File: src/rtl/result_dec_tx.sv
// result_dec_tx: prints a 32-bit unsigned result as decimal ASCII on a valid/ready byte stream
//   CLK, Init (sync active-high reset)       : clock and reset
//   Start, Value[31:0]                       : result-ready level and the value captured on its rising edge
//   Data[7:0], Valid, Ready                  : character stream, one beat per Valid && Ready edge
//   Busy, Done                               : conversion/transmission in progress, printout finished
module result_dec_tx #(
  parameter bit EMIT_NEWLINE = 1'b1
) (
  input  logic        CLK,
  input  logic        Init,
  input  logic        Start,
  input  logic [31:0] Value,
  output logic [7:0]  Data,
  output logic        Valid,
  input  logic        Ready,
  output logic        Busy,
  output logic        Done
);
  typedef enum logic [2:0] {IDLE, CONVERT, SEND, CR, LF, FIN} state_t;
  state_t      state_q = IDLE;
  state_t      state_d;
  logic        prev_q = 1'b1;
  logic [31:0] val_q = '0;
  logic [31:0] val_d;
  logic [39:0] bcd_q = '0;
  logic [39:0] bcd_d;
  logic [39:0] adj;
  logic [5:0]  cnt_q = '0;
  logic [5:0]  cnt_d;
  logic [3:0]  idx_q = '0;
  logic [3:0]  idx_d;
  logic [3:0]  msd;
  logic [3:0]  dig;
  logic        cap;
  // previous Start resets high so a level already present at Init is not taken as an edge
  always_ff @(posedge CLK) begin
    prev_q  <= Init ? 1'b1 : Start;
    state_q <= Init ? IDLE : state_d;
    val_q   <= Init ? '0 : val_d;
    bcd_q   <= Init ? '0 : bcd_d;
    cnt_q   <= Init ? '0 : cnt_d;
    idx_q   <= Init ? '0 : idx_d;
  end
  assign cap = (state_q == IDLE || state_q == FIN) && Start && !prev_q;
  // add-3 correction of every digit and most significant non-zero digit position
  always_comb begin
    adj = '0;
    msd = '0;
    for (int i = 0; i < 10; i++) begin
      adj[i*4 +: 4] = bcd_q[i*4 +: 4] >= 4'd5 ? bcd_q[i*4 +: 4] + 4'd3 : bcd_q[i*4 +: 4];
      if (bcd_q[i*4 +: 4] != 4'd0) msd = 4'(i);
    end
  end
  always_comb begin
    state_d = state_q;
    val_d   = val_q;
    bcd_d   = bcd_q;
    cnt_d   = cnt_q;
    idx_d   = idx_q;
    case (state_q)
      IDLE, FIN: if (cap) begin
        state_d = CONVERT;
        val_d   = Value;
        bcd_d   = '0;
        cnt_d   = '0;
      end
      // 32 shift steps, then one cycle to pick the leading digit from the finished BCD
      CONVERT: if (cnt_q == 6'd32) begin
        state_d = SEND;
        idx_d   = msd;
      end else begin
        {bcd_d, val_d} = {adj, val_q} << 1;
        cnt_d = cnt_q + 6'd1;
      end
      SEND: if (Ready) begin
        idx_d = idx_q - 4'd1;
        if (idx_q == 4'd0) state_d = EMIT_NEWLINE ? CR : FIN;
      end
      CR: if (Ready) state_d = LF;
      LF: if (Ready) state_d = FIN;
      default: state_d = IDLE;
    endcase
  end
  always_comb begin
    Valid = state_q == SEND || state_q == CR || state_q == LF;
    Busy  = Valid || state_q == CONVERT;
    Done  = state_q == FIN;
    dig   = bcd_q[{idx_q, 2'b00} +: 4];
    Data  = state_q == SEND ? {4'h3, dig} : state_q == CR ? 8'h0D : state_q == LF ? 8'h0A : 8'h00;
  end
endmodule

File: config.mk
export PLATFORM = asap7
export DESIGN_NAME = result_dec_tx
export DESIGN_NICKNAME = d
export VERILOG_FILES = /design/src/rtl/result_dec_tx.sv
export SDC_FILE = /design/constraint.sdc
export NUM_CORES = 1
export LEC_CHECK = 0
export BUFFER_PORTS_ARGS = -buffer_cell BUFx4_ASAP7_75t_R
export CELL_PAD_IN_SITES_DETAIL_PLACEMENT = 1
export CELL_PAD_IN_SITES_GLOBAL_PLACEMENT = 1
export CORE_MARGIN = 1
export CORE_UTILIZATION = 33
export CORNER = TC
export CTS_CLUSTER_SIZE = 8
export DETAILED_ROUTE_END_ITERATION = 6
export PLACE_DENSITY_LB_ADDON = 0.1
export RECOVER_POWER = 100
export SLEW_MARGIN = 40
export SYNTH_ARGS = -nofsm -noshare
export SYNTH_HDL_FRONTEND = slang
export SYNTH_SLANG_ARGS = --single-unit
File: constraint.sdc
# times in ps, capacitances in fF
create_clock -name CLK -period 260 [get_ports CLK]
set_input_delay 52 -clock CLK [delete_from_list [all_inputs] [get_ports CLK]]
set_output_delay 52 -clock CLK [all_outputs]
set_load 2 [all_outputs]
# Word-level counts from Yosys, hierarchy flattened
# Index checks and enable logic that the tools add are counted.
[classes] n_addsub=12 n_lt_le_gt_ge=10 eq_ne=13 shifts=1 n_mux=41 n_reduce_logical=24
[ops] operator="4-bit two-way mux" n=21
[ops] operator="40-bit two-way mux" n=2
[ops] operator="40-bit case mux with 2 select lines" n=1
[ops] operator="32-bit two-way mux" n=2
[ops] operator="32-bit case mux with 2 select lines" n=1
[ops] operator="4-bit by 3-bit >= comparator with 1-bit output, second input constant" n=10
[ops] operator="40-bit by 7-bit indexed part select with 4-bit output" n=1
[ops] operator="4-bit by 2-bit adder with 4-bit output, second input constant" n=9
[ops] operator="4-bit nonzero test" n=9
[ops] operator="3-bit two-way mux" n=7
[ops] operator="6-bit two-way mux" n=3
[ops] operator="3-bit case mux with 5 select lines" n=1
[ops] operator="2-bit inequality test, second input constant" n=7
[ops] operator="6-bit case mux with 2 select lines" n=1
[ops] operator="4-bit case mux with 2 select lines" n=1
[ops] operator="6-bit by 1-bit adder with 6-bit output, second input constant" n=1
[ops] operator="3-bit by 2-bit equality test with 1-bit output, second input constant" n=2
[ops] operator="3-bit equality test, second input constant" n=2
[ops] operator="6-bit equality test, second input constant" n=1
[ops] operator="3-bit AND reduction" n=2
[ops] operator="6-bit AND reduction" n=1
[ops] operator="4-bit logical NOT" n=1
[ops] operator="1-bit logical OR" n=4
[ops] operator="2-bit nonzero test" n=2
[ops] operator="8 further kinds" n=9
[totals] regBits=86 in_bits=36 out_inout_bits=11 wordCells=107

# Depth between registers and ports, before layout
# Gate-level depths: netlist of the first run.
[logic_depth] ltp_word=12 depth_mapped=9 ltp_nobuf=6

# Least setup slack after synthesis of the first run
# OpenSTA, ideal clock, no wires.
[synth_timing] path_type="register to output" from="reg idx_q[1]" to="out Data[1]" arrival_ps=223.7 required_ps=208.0 setup_slack_ps=-15.7 stages_incl_launch_ff=6 path_buffers=1 cell_sequence="DFFHQNx1 BUFx2 OA211x2 OR3x1 AO32x1 AO21x1"
[synth_via] elab_chain_len=2
[synth_rtl] item="from (decl)" line_no="30" source="logic [3:0] idx_q = '0;"
[synth_rtl] item="from (signal assigned)" line_no="42" source="idx_q <= Init ? '0 : idx_d;"
[synth_rtl] item="40-bit by 7-bit indexed part select with 4-bit output" line_no="88" source="dig = bcd_q[{idx_q, 2'b00} +: 4];"
[synth_rtl] item="6-bit two-way mux" line_no="89" source="Data = state_q == SEND ? {4'h3, dig} : state_q == CR ? 8'h0D : state_q == LF ? 8'h0A : 8'h00;"
[synth_rtl] item="to (decl)" line_no="13" source="output logic [7:0] Data,"
# Every way passes these cells.

# Final worst setup path of the first run
[layout_timing] from="reg idx_q[0]" to="out Data[0]"
# The elaborated chain is that of the path after synthesis.

==> results.json, run 1 <==
{
  "status": "finished with violations",
  "failed_checks": "negative setup slack",
  "fmax_ghz": 2.60,
  "place.gp.congestion": 0.588,
  "die_h_um": 17.4,
  "crit_arrival_ps": 333,
  "rsz0062_at_grt": "true",
  "p_clk_share_pct": 37.7,
  "nNetsFinal": 819,
  "p_sw_w": 0.000217,
  "critical-path-top-delay-family": "compound AO/OA/AOI/OAI gates",
  "cts_buffer_depth": 2,
  "clk_latency_ps": 67,
  "slew_viol_final": 0,
  "grt.total_usage_pct": 8.69,
  "via_per_inst": 7.23,
  "grt_max_degree": 43,
  "numCtsBuffers": 9,
  "synth_fa_ha_area_share_pct": 0,
  "overflow": 0,
  "routedWlPerCell_um": 2.39,
  "min_period_over_period_pct": 148,
  "drt_iter0_markers": 158,
  "clk_pin_slew_ps": 30,
  "p_leak_nw": 128,
  "path_cells": "BUFx10, NAND2x1, OA211x2, OR3x1, OA211x2, OA21x2, BUFx4",
  "synthesis.area_um2": 78.2,
  "yosys-top-cells-area": "DFFHQNx1 (32%), AND2x2 (7.5%), AO32x1 (7.3%), OA21x2 (7.0%), AO21x1 (5.5%)",
  "slowest_delay_ps": 62,
  "critical-path-slowest-cell": "DFFHQNx1",
  "start_util_pct": 33.7,
  "peakVddDrop_v": 0.00314,
  "final-setup-viol-count": 91,
  "vias": 6506,
  "finalHoldViolations": 0,
  "cap_violations": 0,
  "area_delta_synth_final_pct": 29.4,
  "fillers": 1487,
  "required_ps": 208,
  "tightest_slew_ps": 107,
  "cts_root_buf": "BUFx4",
  "synth.avg_cell_area_um2": 0.119,
  "timing.critical_path.mode_cell": "OA211x2",
  "fin_util_pct": 43.6,
  "post-dp-hpwl_mm": 1.44,
  "layout_min_cycle_time_ps": 385,
  "portBuffers": 44,
  "async_reset_ff_share_pct": 0,
  "startpoint_type": "flop",
  "ff_latch_area_um2": 25.1,
  "timing.setup.tns_ps": -2727,
  "worst-path-buf-inv": 2,
  "cts_tree": "built",
  "synth_cells": 655,
  "synth_compound_area_share_pct": 32.3,
  "critPathMaxFanout": 28,
  "relSlewSlack_pct": 66.4,
  "synthDistinctLibCells": 37,
  "sw_frac_of_total_pct": 25.3,
  "yosysWarnings": 1,
  "routed_wl_mm": 2.15,
  "io_pins": 47,
  "power.density_nw_per_um2": 8440,
  "drive_gt1_share_pct": 50.3,
  "yosys.area_share.xor_xnor_pct": 2.48,
  "dieArea_um2": 303,
  "die_w_um": 17.4,
  "critical_path_class": "flop to output port",
  "ys_seq_area_share_pct": 32.1,
  "synth_comb_area_leader": "compound AO/OA/AOI/OAI gates",
  "yosys.area.top_type": "DFFHQNx1",
  "crit_path_end_kind": "output port",
  "coreArea_um2": 232,
  "grt_first_pass_wirelength_mm": 3.30,
  "synth_top_area_share_pct": 32.1,
  "clkSinkCount": 86,
  "multiInputGateArea_um2": 47.1,
  "combPwrFrac_pct": 15.5,
  "fin_ws_ps": -125,
  "ys.flop_type": "DFFHQNx1",
  "drc": 0,
  "grt_pass1_vias": 6254,
  "cts_hold_buf": 0,
  "diodes": 0,
  "p_int_w": 0.000638,
  "min_path_type": "input port to flop",
  "row_count": 56,
  "cts_htree_levels": 3,
  "ant_nets": 0,
  "synth-seq-cells": 86,
  "p_seq_share_pct": 46.8,
  "dr.pass1.iters": 4,
  "synth_simple_gate_area_share_pct": 22.5,
  "finClkSkew_ps": 4.91
}
==> layout by cell type, fill, tap and decap left out, drive strengths merged <==
master   count
NOR2        17
OR3         14
OR4          7
CKINVDC      1
AO32        49
OA22         5
XNOR2       11
AND2        67
OA31         1
OA211       33
OR5          1
AO22         2
OA21        54
DFFHQN      86
OAI22       12
XOR2         1
AOI21        3
OAI21       15
OR2         10
AO21        49
AO33         1
OA33         1
INV         74
TIELO        2
AOI22        2
NAND3        2
AOI221       1
BUF        190
NAND2       46
AND3        17
AND4        14
==> power by group through the flow <==
stage	clock [W]	sequential, W	combinational (W)
6_report	0.000322	0.000400	0.000133
5_1_grt	0.000339	0.000400	0.000138
4_1_cts	0.000328	0.000400	0.000128
3_5_place_dp	0	0.000417	0.0000926
3_3_place_gp	0	0.000417	0.0000922
2_1_floorplan	0	0.000418	0.0000658
==> cells by family after synthesis <==
family | count (synthesis)
XOR/XNOR | 12
other | 1
AND/OR/NAND/NOR | 195
AO/OA/AOI/OAI | 228
buffers and inverters | 133
flip-flops | 86
==> timing repair <==
| item | 4_1_cts | 5_1_grt |
|---|---|---|
| resized for setup | 84 | 33 |
| setup buffers | 18 | 7 |
| cloned | 14 | 1 |
| hold endpoints to repair | 0 | 0 |
| pin swaps | 60 | 21 |
| endpoints found under the setup margin | 88 | 92 |
==> per-stage QoR <==
step	total power, W	area (um2)	hold WS, ps	worst slack (ps)	instances
final	0.000854	101	9.53	-125	900
after floorplan	0.000484	79.1	57.1	-10.9	656
after global routing	0.000877	101	4.21	-139	900
after global placement	0.000509	90.8	67.2	-48.6	851
after CTS	0.000856	99.9	5.78	-127	898
after detailed placement	0.000510	90.8	66.6	-49.2	851
==> registers in the layout, indices dropped and copies added (netlist names) <==
signal	cells
val_q	32
cnt_q	6
bcd_q	40
prev_q	1
idx_q	4
state_q	3
==> worst reg2reg max path: stages, from the launching register on <==
cell and delay [ps]:
DFFHQNx1 59, BUFx3 24, INVx3 9, BUFx6f 16, AND3x4 26, BUFx6f 20
AOI21x1 24, BUFx6f 29, BUFx6f 22, BUFx12f 18, AND2x4 19, OA21x2 19
==> worst paths after layout <==
path,start,end,slack [ps],depth (start not counted)
max,idx_q[0],Data[0],-125,7
min,Value[0],val_q[0],10,3
max reg2reg,state_q[0],val_q[1],-36,11
min reg2reg,val_q[0],val_q[0],67,3
==> routing by layer <==
layer / global-route usage [%] / vias to the layer above / wire (um)
M7: 0 / - / 0
M2: 22.1 / 3720 / 988
M5: 2.13 / 0 / 43
M6: 0 / 0 / 0
M4: 1.34 / 38 / 97
M1: - / 2554 / -
M3: 16.7 / 194 / 1020
==> Yosys cell counts (12+ instances only) <==
library cell / instances
OR3x1: 14
OA21x2: 54
INVx1: 69
OAI22x1: 12
NAND2x1: 46
OAI21x1: 15
NOR2x1: 17
DFFHQNx1: 86
AO32x1: 49
BUFx2: 50
AND3x1: 17
AND2x2: 67
AO21x1: 49
OA211x2: 33
==> cell type report <==
cell class                      instances  share of cell area [%]
Tap cell                              112                    3.23
Timing Repair Buffer                  177                    19.6
Clock inverter                          3                   0.519
Sequential cell                        86                    24.8
Tie cell                                2                  0.0864
Multi-Input combinational cell        435                    46.5
Clock buffer                           13                    2.05
Inverter                               72                    3.21
Power figures use the tool's default switching activity.
==> run 2: changes to the inputs <==
--- a/config.mk
+++ b/config.mk
@@ -13,8 +13,10 @@
 export CORNER = TC
 export CTS_CLUSTER_SIZE = 8
 export DETAILED_ROUTE_END_ITERATION = 6
+export HOLD_SLACK_MARGIN = 5.0
 export PLACE_DENSITY_LB_ADDON = 0.1
 export RECOVER_POWER = 100
+export SETUP_SLACK_MARGIN = 15.0
 export SLEW_MARGIN = 40
 export SYNTH_ARGS = -nofsm -noshare
 export SYNTH_HDL_FRONTEND = slang
==> run 2 against run 1 <==
  * The flow still finishes with violations (negative setup slack)
  * Clock-buffer cell count shrank 2
  * Core utilization shrank 0.27 points
  * Power shrank 1.7%
  * Via count shrank 1.0%
  * Worst setup slack gained 7.0 ps
  * First-iteration DRC count shrank 16%
  * Flip-flop and latch count is the same
  * Combinational power shrank 4%
  * Non-clock buffer count shrank 6
  * Design area shrank 0.62%
  * Sequential power is essentially flat
  * Clock power shrank 3%
  * Largest power group unchanged
==> results.json, run 2 (synthesized netlist as in run 1, its figures left out) <==
{
  "grtUsagem2_pct": 19.5,
  "coreArea_um2": 232,
  "via_per_inst": 7.20,
  "area_delta_synth_final_pct": 28.6,
  "vias": 6439,
  "clk_pin_slew_ps": 30,
  "nNetsFinal": 813,
  "tightest_slew_ps": 102,
  "grt_first_pass_wirelength_mm": 3.20,
  "status": "finished with violations",
  "fin_ws_ps": -118,
  "grt_pass1_vias": 6224,
  "crit_path_end_kind": "output port",
  "cts_buffer_depth": 2,
  "peakVddDrop_v": 0.00302,
  "fin_util_pct": 43.4,
  "post-dp-hpwl_mm": 1.42,
  "final_common_cell": "DFFHQNx1",
  "cap_violations": 0,
  "routedWlPerCell_um": 2.36,
  "die_w_um": 17.4,
  "drc": 0,
  "cts_hold_buf": 0,
  "slew_viol_final": 0,
  "finClkSkew_ps": 5.03,
  "final_area_um2": 101,
  "cts_htree_levels": 3,
  "busiest_layer": "M2",
  "dieArea_um2": 303,
  "rsz0062_at_grt": "true",
  "reg_top3": "bcd_q x40, val_q x32, cnt_q x6",
  "cts_root_buf": "BUFx4",
  "routed_wl_mm": 2.11,
  "numCtsBuffers": 9,
  "min_path_type": "input port to flop",
  "grt.total_usage_pct": 8.34,
  "grt_max_degree": 33,
  "ant_nets": 0,
  "largest_reg_flops": 40,
  "min_period_over_period_pct": 145,
  "clkSinkCount": 86,
  "drt_iter0_markers": 133,
  "fillers": 1485,
  "startpoint_type": "flop",
  "io_pins": 47,
  "placed_area_um2": 90.7,
  "row_count": 56,
  "relSlewSlack_pct": 68.1,
  "failed_checks": "negative setup slack",
  "finalHoldViolations": 0,
  "grtUsagem4_pct": 1.21,
  "diodes": 0,
  "dr.pass1.iters": 4,
  "layout_min_cycle_time_ps": 378,
  "die_h_um": 17.4,
  "critPathMaxFanout": 29,
  "place.gp.congestion": 0.559,
  "final_cell_mix": "DFFHQNx1 (86), BUFx3 (81), INVx1 (66), OA21x2 (54), AO32x1 (49)",
  "power.density_nw_per_um2": 8350,
  "p_leak_nw": 127,
  "grt_use_m3_pct": 17.5,
  "required_ps": 208,
  "portBuffers": 44,
  "clk_latency_ps": 68,
  "cts_tree": "built",
  "overflow": 0,
  "largest_register": "bcd_q",
  "drive_gt1_share_pct": 49.6,
  "final-setup-viol-count": 92,
  "fmax_ghz": 2.65,
  "crit_arrival_ps": 326,
  "start_util_pct": 33.7,
  "critical_path_class": "flop to output port"
}
==> run 2: cell types whose count changed in the layout (fill, tap and decap cells not counted), sizes merged <==
cell	before	now
BUF	190	182
INV	74	76
==> run 2: layout make-up <==
class | instances | area, um2 | share of cell area, %
Clock buffer | 11 | 1.79 | 1.78
Clock inverter | 5 | 0.714 | 0.710
Inverter | 72 | 3.27 | 3.25
Multi-Input combinational cell | 435 | 46.6 | 46.3
Sequential cell | 86 | 25.1 | 24.9
Tap cell | 112 | 3.27 | 3.25
Tie cell | 2 | 0.0875 | 0.0870
Timing Repair Buffer | 171 | 19.8 | 19.6
==> run 2: path summary, 6_finish.rpt <==
| path | start | end | slack, ps | cells past startpoint |
|---|---|---|---|---|
| setup / recovery | idx_q[0] | Data[3] | -118 | 7 |
| hold / removal | Value[0] | val_q[0] | 9 | 3 |
| setup reg to reg | state_q[0] | cnt_q[5] | -30 | 8 |
| hold reg to reg | val_q[0] | val_q[0] | 68 | 3 |
==> run 2: power breakdown <==
part,switching (W),internal [W],leakage [nW]
clock,0.000161,0.000151,3.13
combinational,0.0000569,0.0000712,105
sequential,0.00000237,0.000397,18.9
==> run 2: metrics by stage <==
stage / total power (W) / setup TNS, ps / hold WS [ps] / instances / setup slack, ps
CTS: 0.000830 / -2122 / 6.81 / 883 / -120
global placement: 0.000508 / -669 / 66.8 / 844 / -40.4
floorplan: 0.000486 / -97.3 / 57.1 / 656 / -10.8
finish: 0.000840 / -2121 / 8.77 / 894 / -118
detailed placement: 0.000508 / -776 / 67.0 / 844 / -42.1
global route: 0.000863 / -2895 / 6.97 / 894 / -128
==> run 2: timing repair <==
| item | 4_1_cts | 5_1_grt |
|---|---|---|
| gates cloned | 7 | 6 |
| pin swaps | 14 | 29 |
| gates resized for setup | 50 | 46 |
| endpoints found under the setup margin | 92 | 92 |
| setup buffers | 16 | 9 |
==> run 2: worst max-delay path: stages, from the launching register on <==
cell and delay [ps]:
DFFHQNx1 58, BUFx10 36, BUFx3 24, OA211x2 30, OR3x1 30, AND3x1 19, OR3x1 30, BUFx4 28
==> run 2: metal layers <==
layer / part of all wire (%) / routed length, um
M2: 42 / 882
M6: 0 / 0
M7: 0 / 0
M3: 52 / 1090
M4: 4.3 / 90
M5: 2.0 / 42
==> run 3: changes to the inputs <==
--- a/config.mk
+++ b/config.mk
@@ -16,6 +16,7 @@
 export HOLD_SLACK_MARGIN = 5.0
 export PLACE_DENSITY_LB_ADDON = 0.1
 export RECOVER_POWER = 100
+export REMOVE_ABC_BUFFERS = 1
 export SETUP_SLACK_MARGIN = 15.0
 export SLEW_MARGIN = 40
 export SYNTH_ARGS = -nofsm -noshare
==> run 3 against run 2 <==
  * The run still ends with negative setup slack unresolved
  * Clock-buffer cell count rose by 1
  * Clock power down 1%
  * Via count is 1.9% higher
  * Worst hold slack is essentially flat
  * Combinational power about the same
  * Die area stayed put
  * Critical path depth is the same
  * Maximum frequency fell by 0.83%
  * Sequential share of layout area is 0.14 points lower
  * Design area grew 0.55%
  * Worst setup slack lost 3.2 ps
  * Final cell count up 1.5%
  * Critical path type unchanged
  * Critical endpoint unchanged
  * Highest routed layer unchanged
==> results.json, run 3 (synthesized netlist as in run 1, its figures left out) <==
{
  "rsz0062_at_grt": "true",
  "dieArea_um2": 303,
  "die_h_um": 17.4,
  "clk_latency_ps": 68,
  "final-setup-viol-count": 91,
  "power.total_w": 0.000832,
  "io_pins": 47,
  "combPwrFrac_pct": 15.0,
  "portBuffers": 44,
  "r2r_cells": 10,
  "vias": 6559,
  "cts_buffer_depth": 2,
  "p_sw_w": 0.000214,
  "clk_pin_slew_ps": 29,
  "grt_first_pass_wirelength_mm": 3.32,
  "cts_root_buf": "BUFx4",
  "final_area_um2": 101,
  "status": "finished with violations",
  "wl_m3_mm": 1.10,
  "whs_ps": 8.77,
  "grt.total_usage_pct": 8.64,
  "crit_arrival_ps": 329,
  "diodes": 0,
  "rr_startpoint": "state_q[2]",
  "p_int_w": 0.000618,
  "required_ps": 208,
  "fillers": 1485,
  "wl_m2_um": 874,
  "numCtsBuffers": 9,
  "failed_checks": "negative setup slack",
  "reg2reg_setup_slack_ps": -55,
  "placed_area_um2": 90.1,
  "relSlewSlack_pct": 68.0,
  "ant_nets": 0,
  "area_delta_synth_final_pct": 29.3,
  "place_ws_ps": -45.5,
  "die_w_um": 17.4,
  "clkSinkCount": 86,
  "coreArea_um2": 232,
  "dr.pass1.iters": 4,
  "p_seq_share_pct": 48.0,
  "startpoint_type": "flop",
  "largest_register": "bcd_q",
  "cts_htree_levels": 3,
  "crit_path_end_kind": "output port",
  "cts_hold_buf": 0,
  "peakVddDrop_v": 0.00227,
  "sw_frac_of_total_pct": 25.7,
  "post-dp-hpwl_mm": 1.43,
  "fin_util_pct": 43.6,
  "row_count": 56,
  "slew_viol_final": 0,
  "wl_m4_um": 111,
  "final_cell_mix": "BUFx3 (98), DFFHQNx1 (86), INVx1 (66), OA21x2 (54), AO32x1 (49)",
  "finalHoldViolations": 0,
  "overflow": 0,
  "nNetsFinal": 826,
  "via_per_inst": 7.23,
  "min_period_over_period_pct": 147,
  "start_util_pct": 33.7,
  "drive_gt1_share_pct": 50.3,
  "fmax_ghz": 2.62,
  "crit_end": "Data[3]",
  "drc": 0,
  "tightest_slew_ps": 102,
  "drt_iter0_markers": 145,
  "grt_pass1_vias": 6464,
  "cap_violations": 0,
  "fin_ws_ps": -121,
  "place.gp.congestion": 0.600,
  "routedWlPerCell_um": 2.33,
  "cts_tree": "built",
  "finClkSkew_ps": 4.98,
  "min_path_type": "input port to flop",
  "power.density_nw_per_um2": 8230,
  "final_common_cell": "BUFx3",
  "crit_start": "idx_q[0]",
  "routed_wl_mm": 2.12,
  "p_leak_nw": 128,
  "critical_path_class": "flop to output port",
  "critPathMaxFanout": 10,
  "largest_reg_flops": 40,
  "p_clk_share_pct": 37.0,
  "layout_min_cycle_time_ps": 381,
  "grt_max_degree": 31,
  "regToRegEndpoint": "val_q[4]",
  "reg_top3": "bcd_q x40, val_q x32, cnt_q x6"
}
==> run 3: power groups by stage <==
stage	sequential, W	combinational (W)	clock [W]
after CTS	0.000400	0.000128	0.000312
after detailed placement	0.000417	0.0000894	0
final	0.000400	0.000125	0.000308
after global placement	0.000417	0.0000887	0
after global routing	0.000400	0.000130	0.000324
after floorplan	0.000418	0.0000486	0
==> run 3: metal layers <==
layer,track usage [%],vias up,part of all wire [%]
M1,-,2567,-
M2,19.7,3727,41
M3,18.4,240,52
M4,1.73,25,5.2
M5,1.85,0,1.6
M6,0,0,0
M7,0,-,0
==> run 3: area by class of cell <==
cell class	count	area, um2	area share (%)
multi-input combinational	435	46.3	45.8
clock inverter	4	0.583	0.577
sequential	86	25.1	24.8
timing repair buffer	184	20.7	20.4
clock buffer	12	1.87	1.85
tap	112	3.27	3.23
inverter	72	3.27	3.23
tie	2	0.0875	0.0865
==> run 3: stage by stage <==
step	TNS [ps]	instances
final	-3530	907
after global placement	-1500	850
after floorplan	-17534	595
after detailed placement	-1530	850
after global routing	-4417	907
after CTS	-3404	909
==> run 3: how the worst min path moves through the flow <==
| stage | startpoint | end | slack, ps | cells after the start |
|---|---|---|---|---|
| 6_report | Value[0] | val_q[0] | 9 | 3 |
| 5_1_grt | Value[0] | val_q[0] | 5 | 3 |
| 4_1_cts | Value[0] | val_q[0] | 6 | 3 |
| 3_5_place_dp | val_q[0] | val_q[0] | 68 | 3 |
| 3_3_place_gp | val_q[0] | val_q[0] | 66 | 3 |
| 2_1_floorplan | Init | val_q[30] | 47 | 1 |
==> run 3: what timing repair did <==
item	in CTS	in global routing
pin swaps	59	36
gates resized for setup	107	15
setup buffers	33	6
cloned	11	1
setup endpoints to repair	92	92
==> run 3: critical path: stages (launching register included) <==
cell      delay, ps
DFFHQNx1         70
BUFx3            38
INVx2            23
NAND2x1          11
OA211x2          38
OA21x2           25
OR3x1            28
BUFx4            27
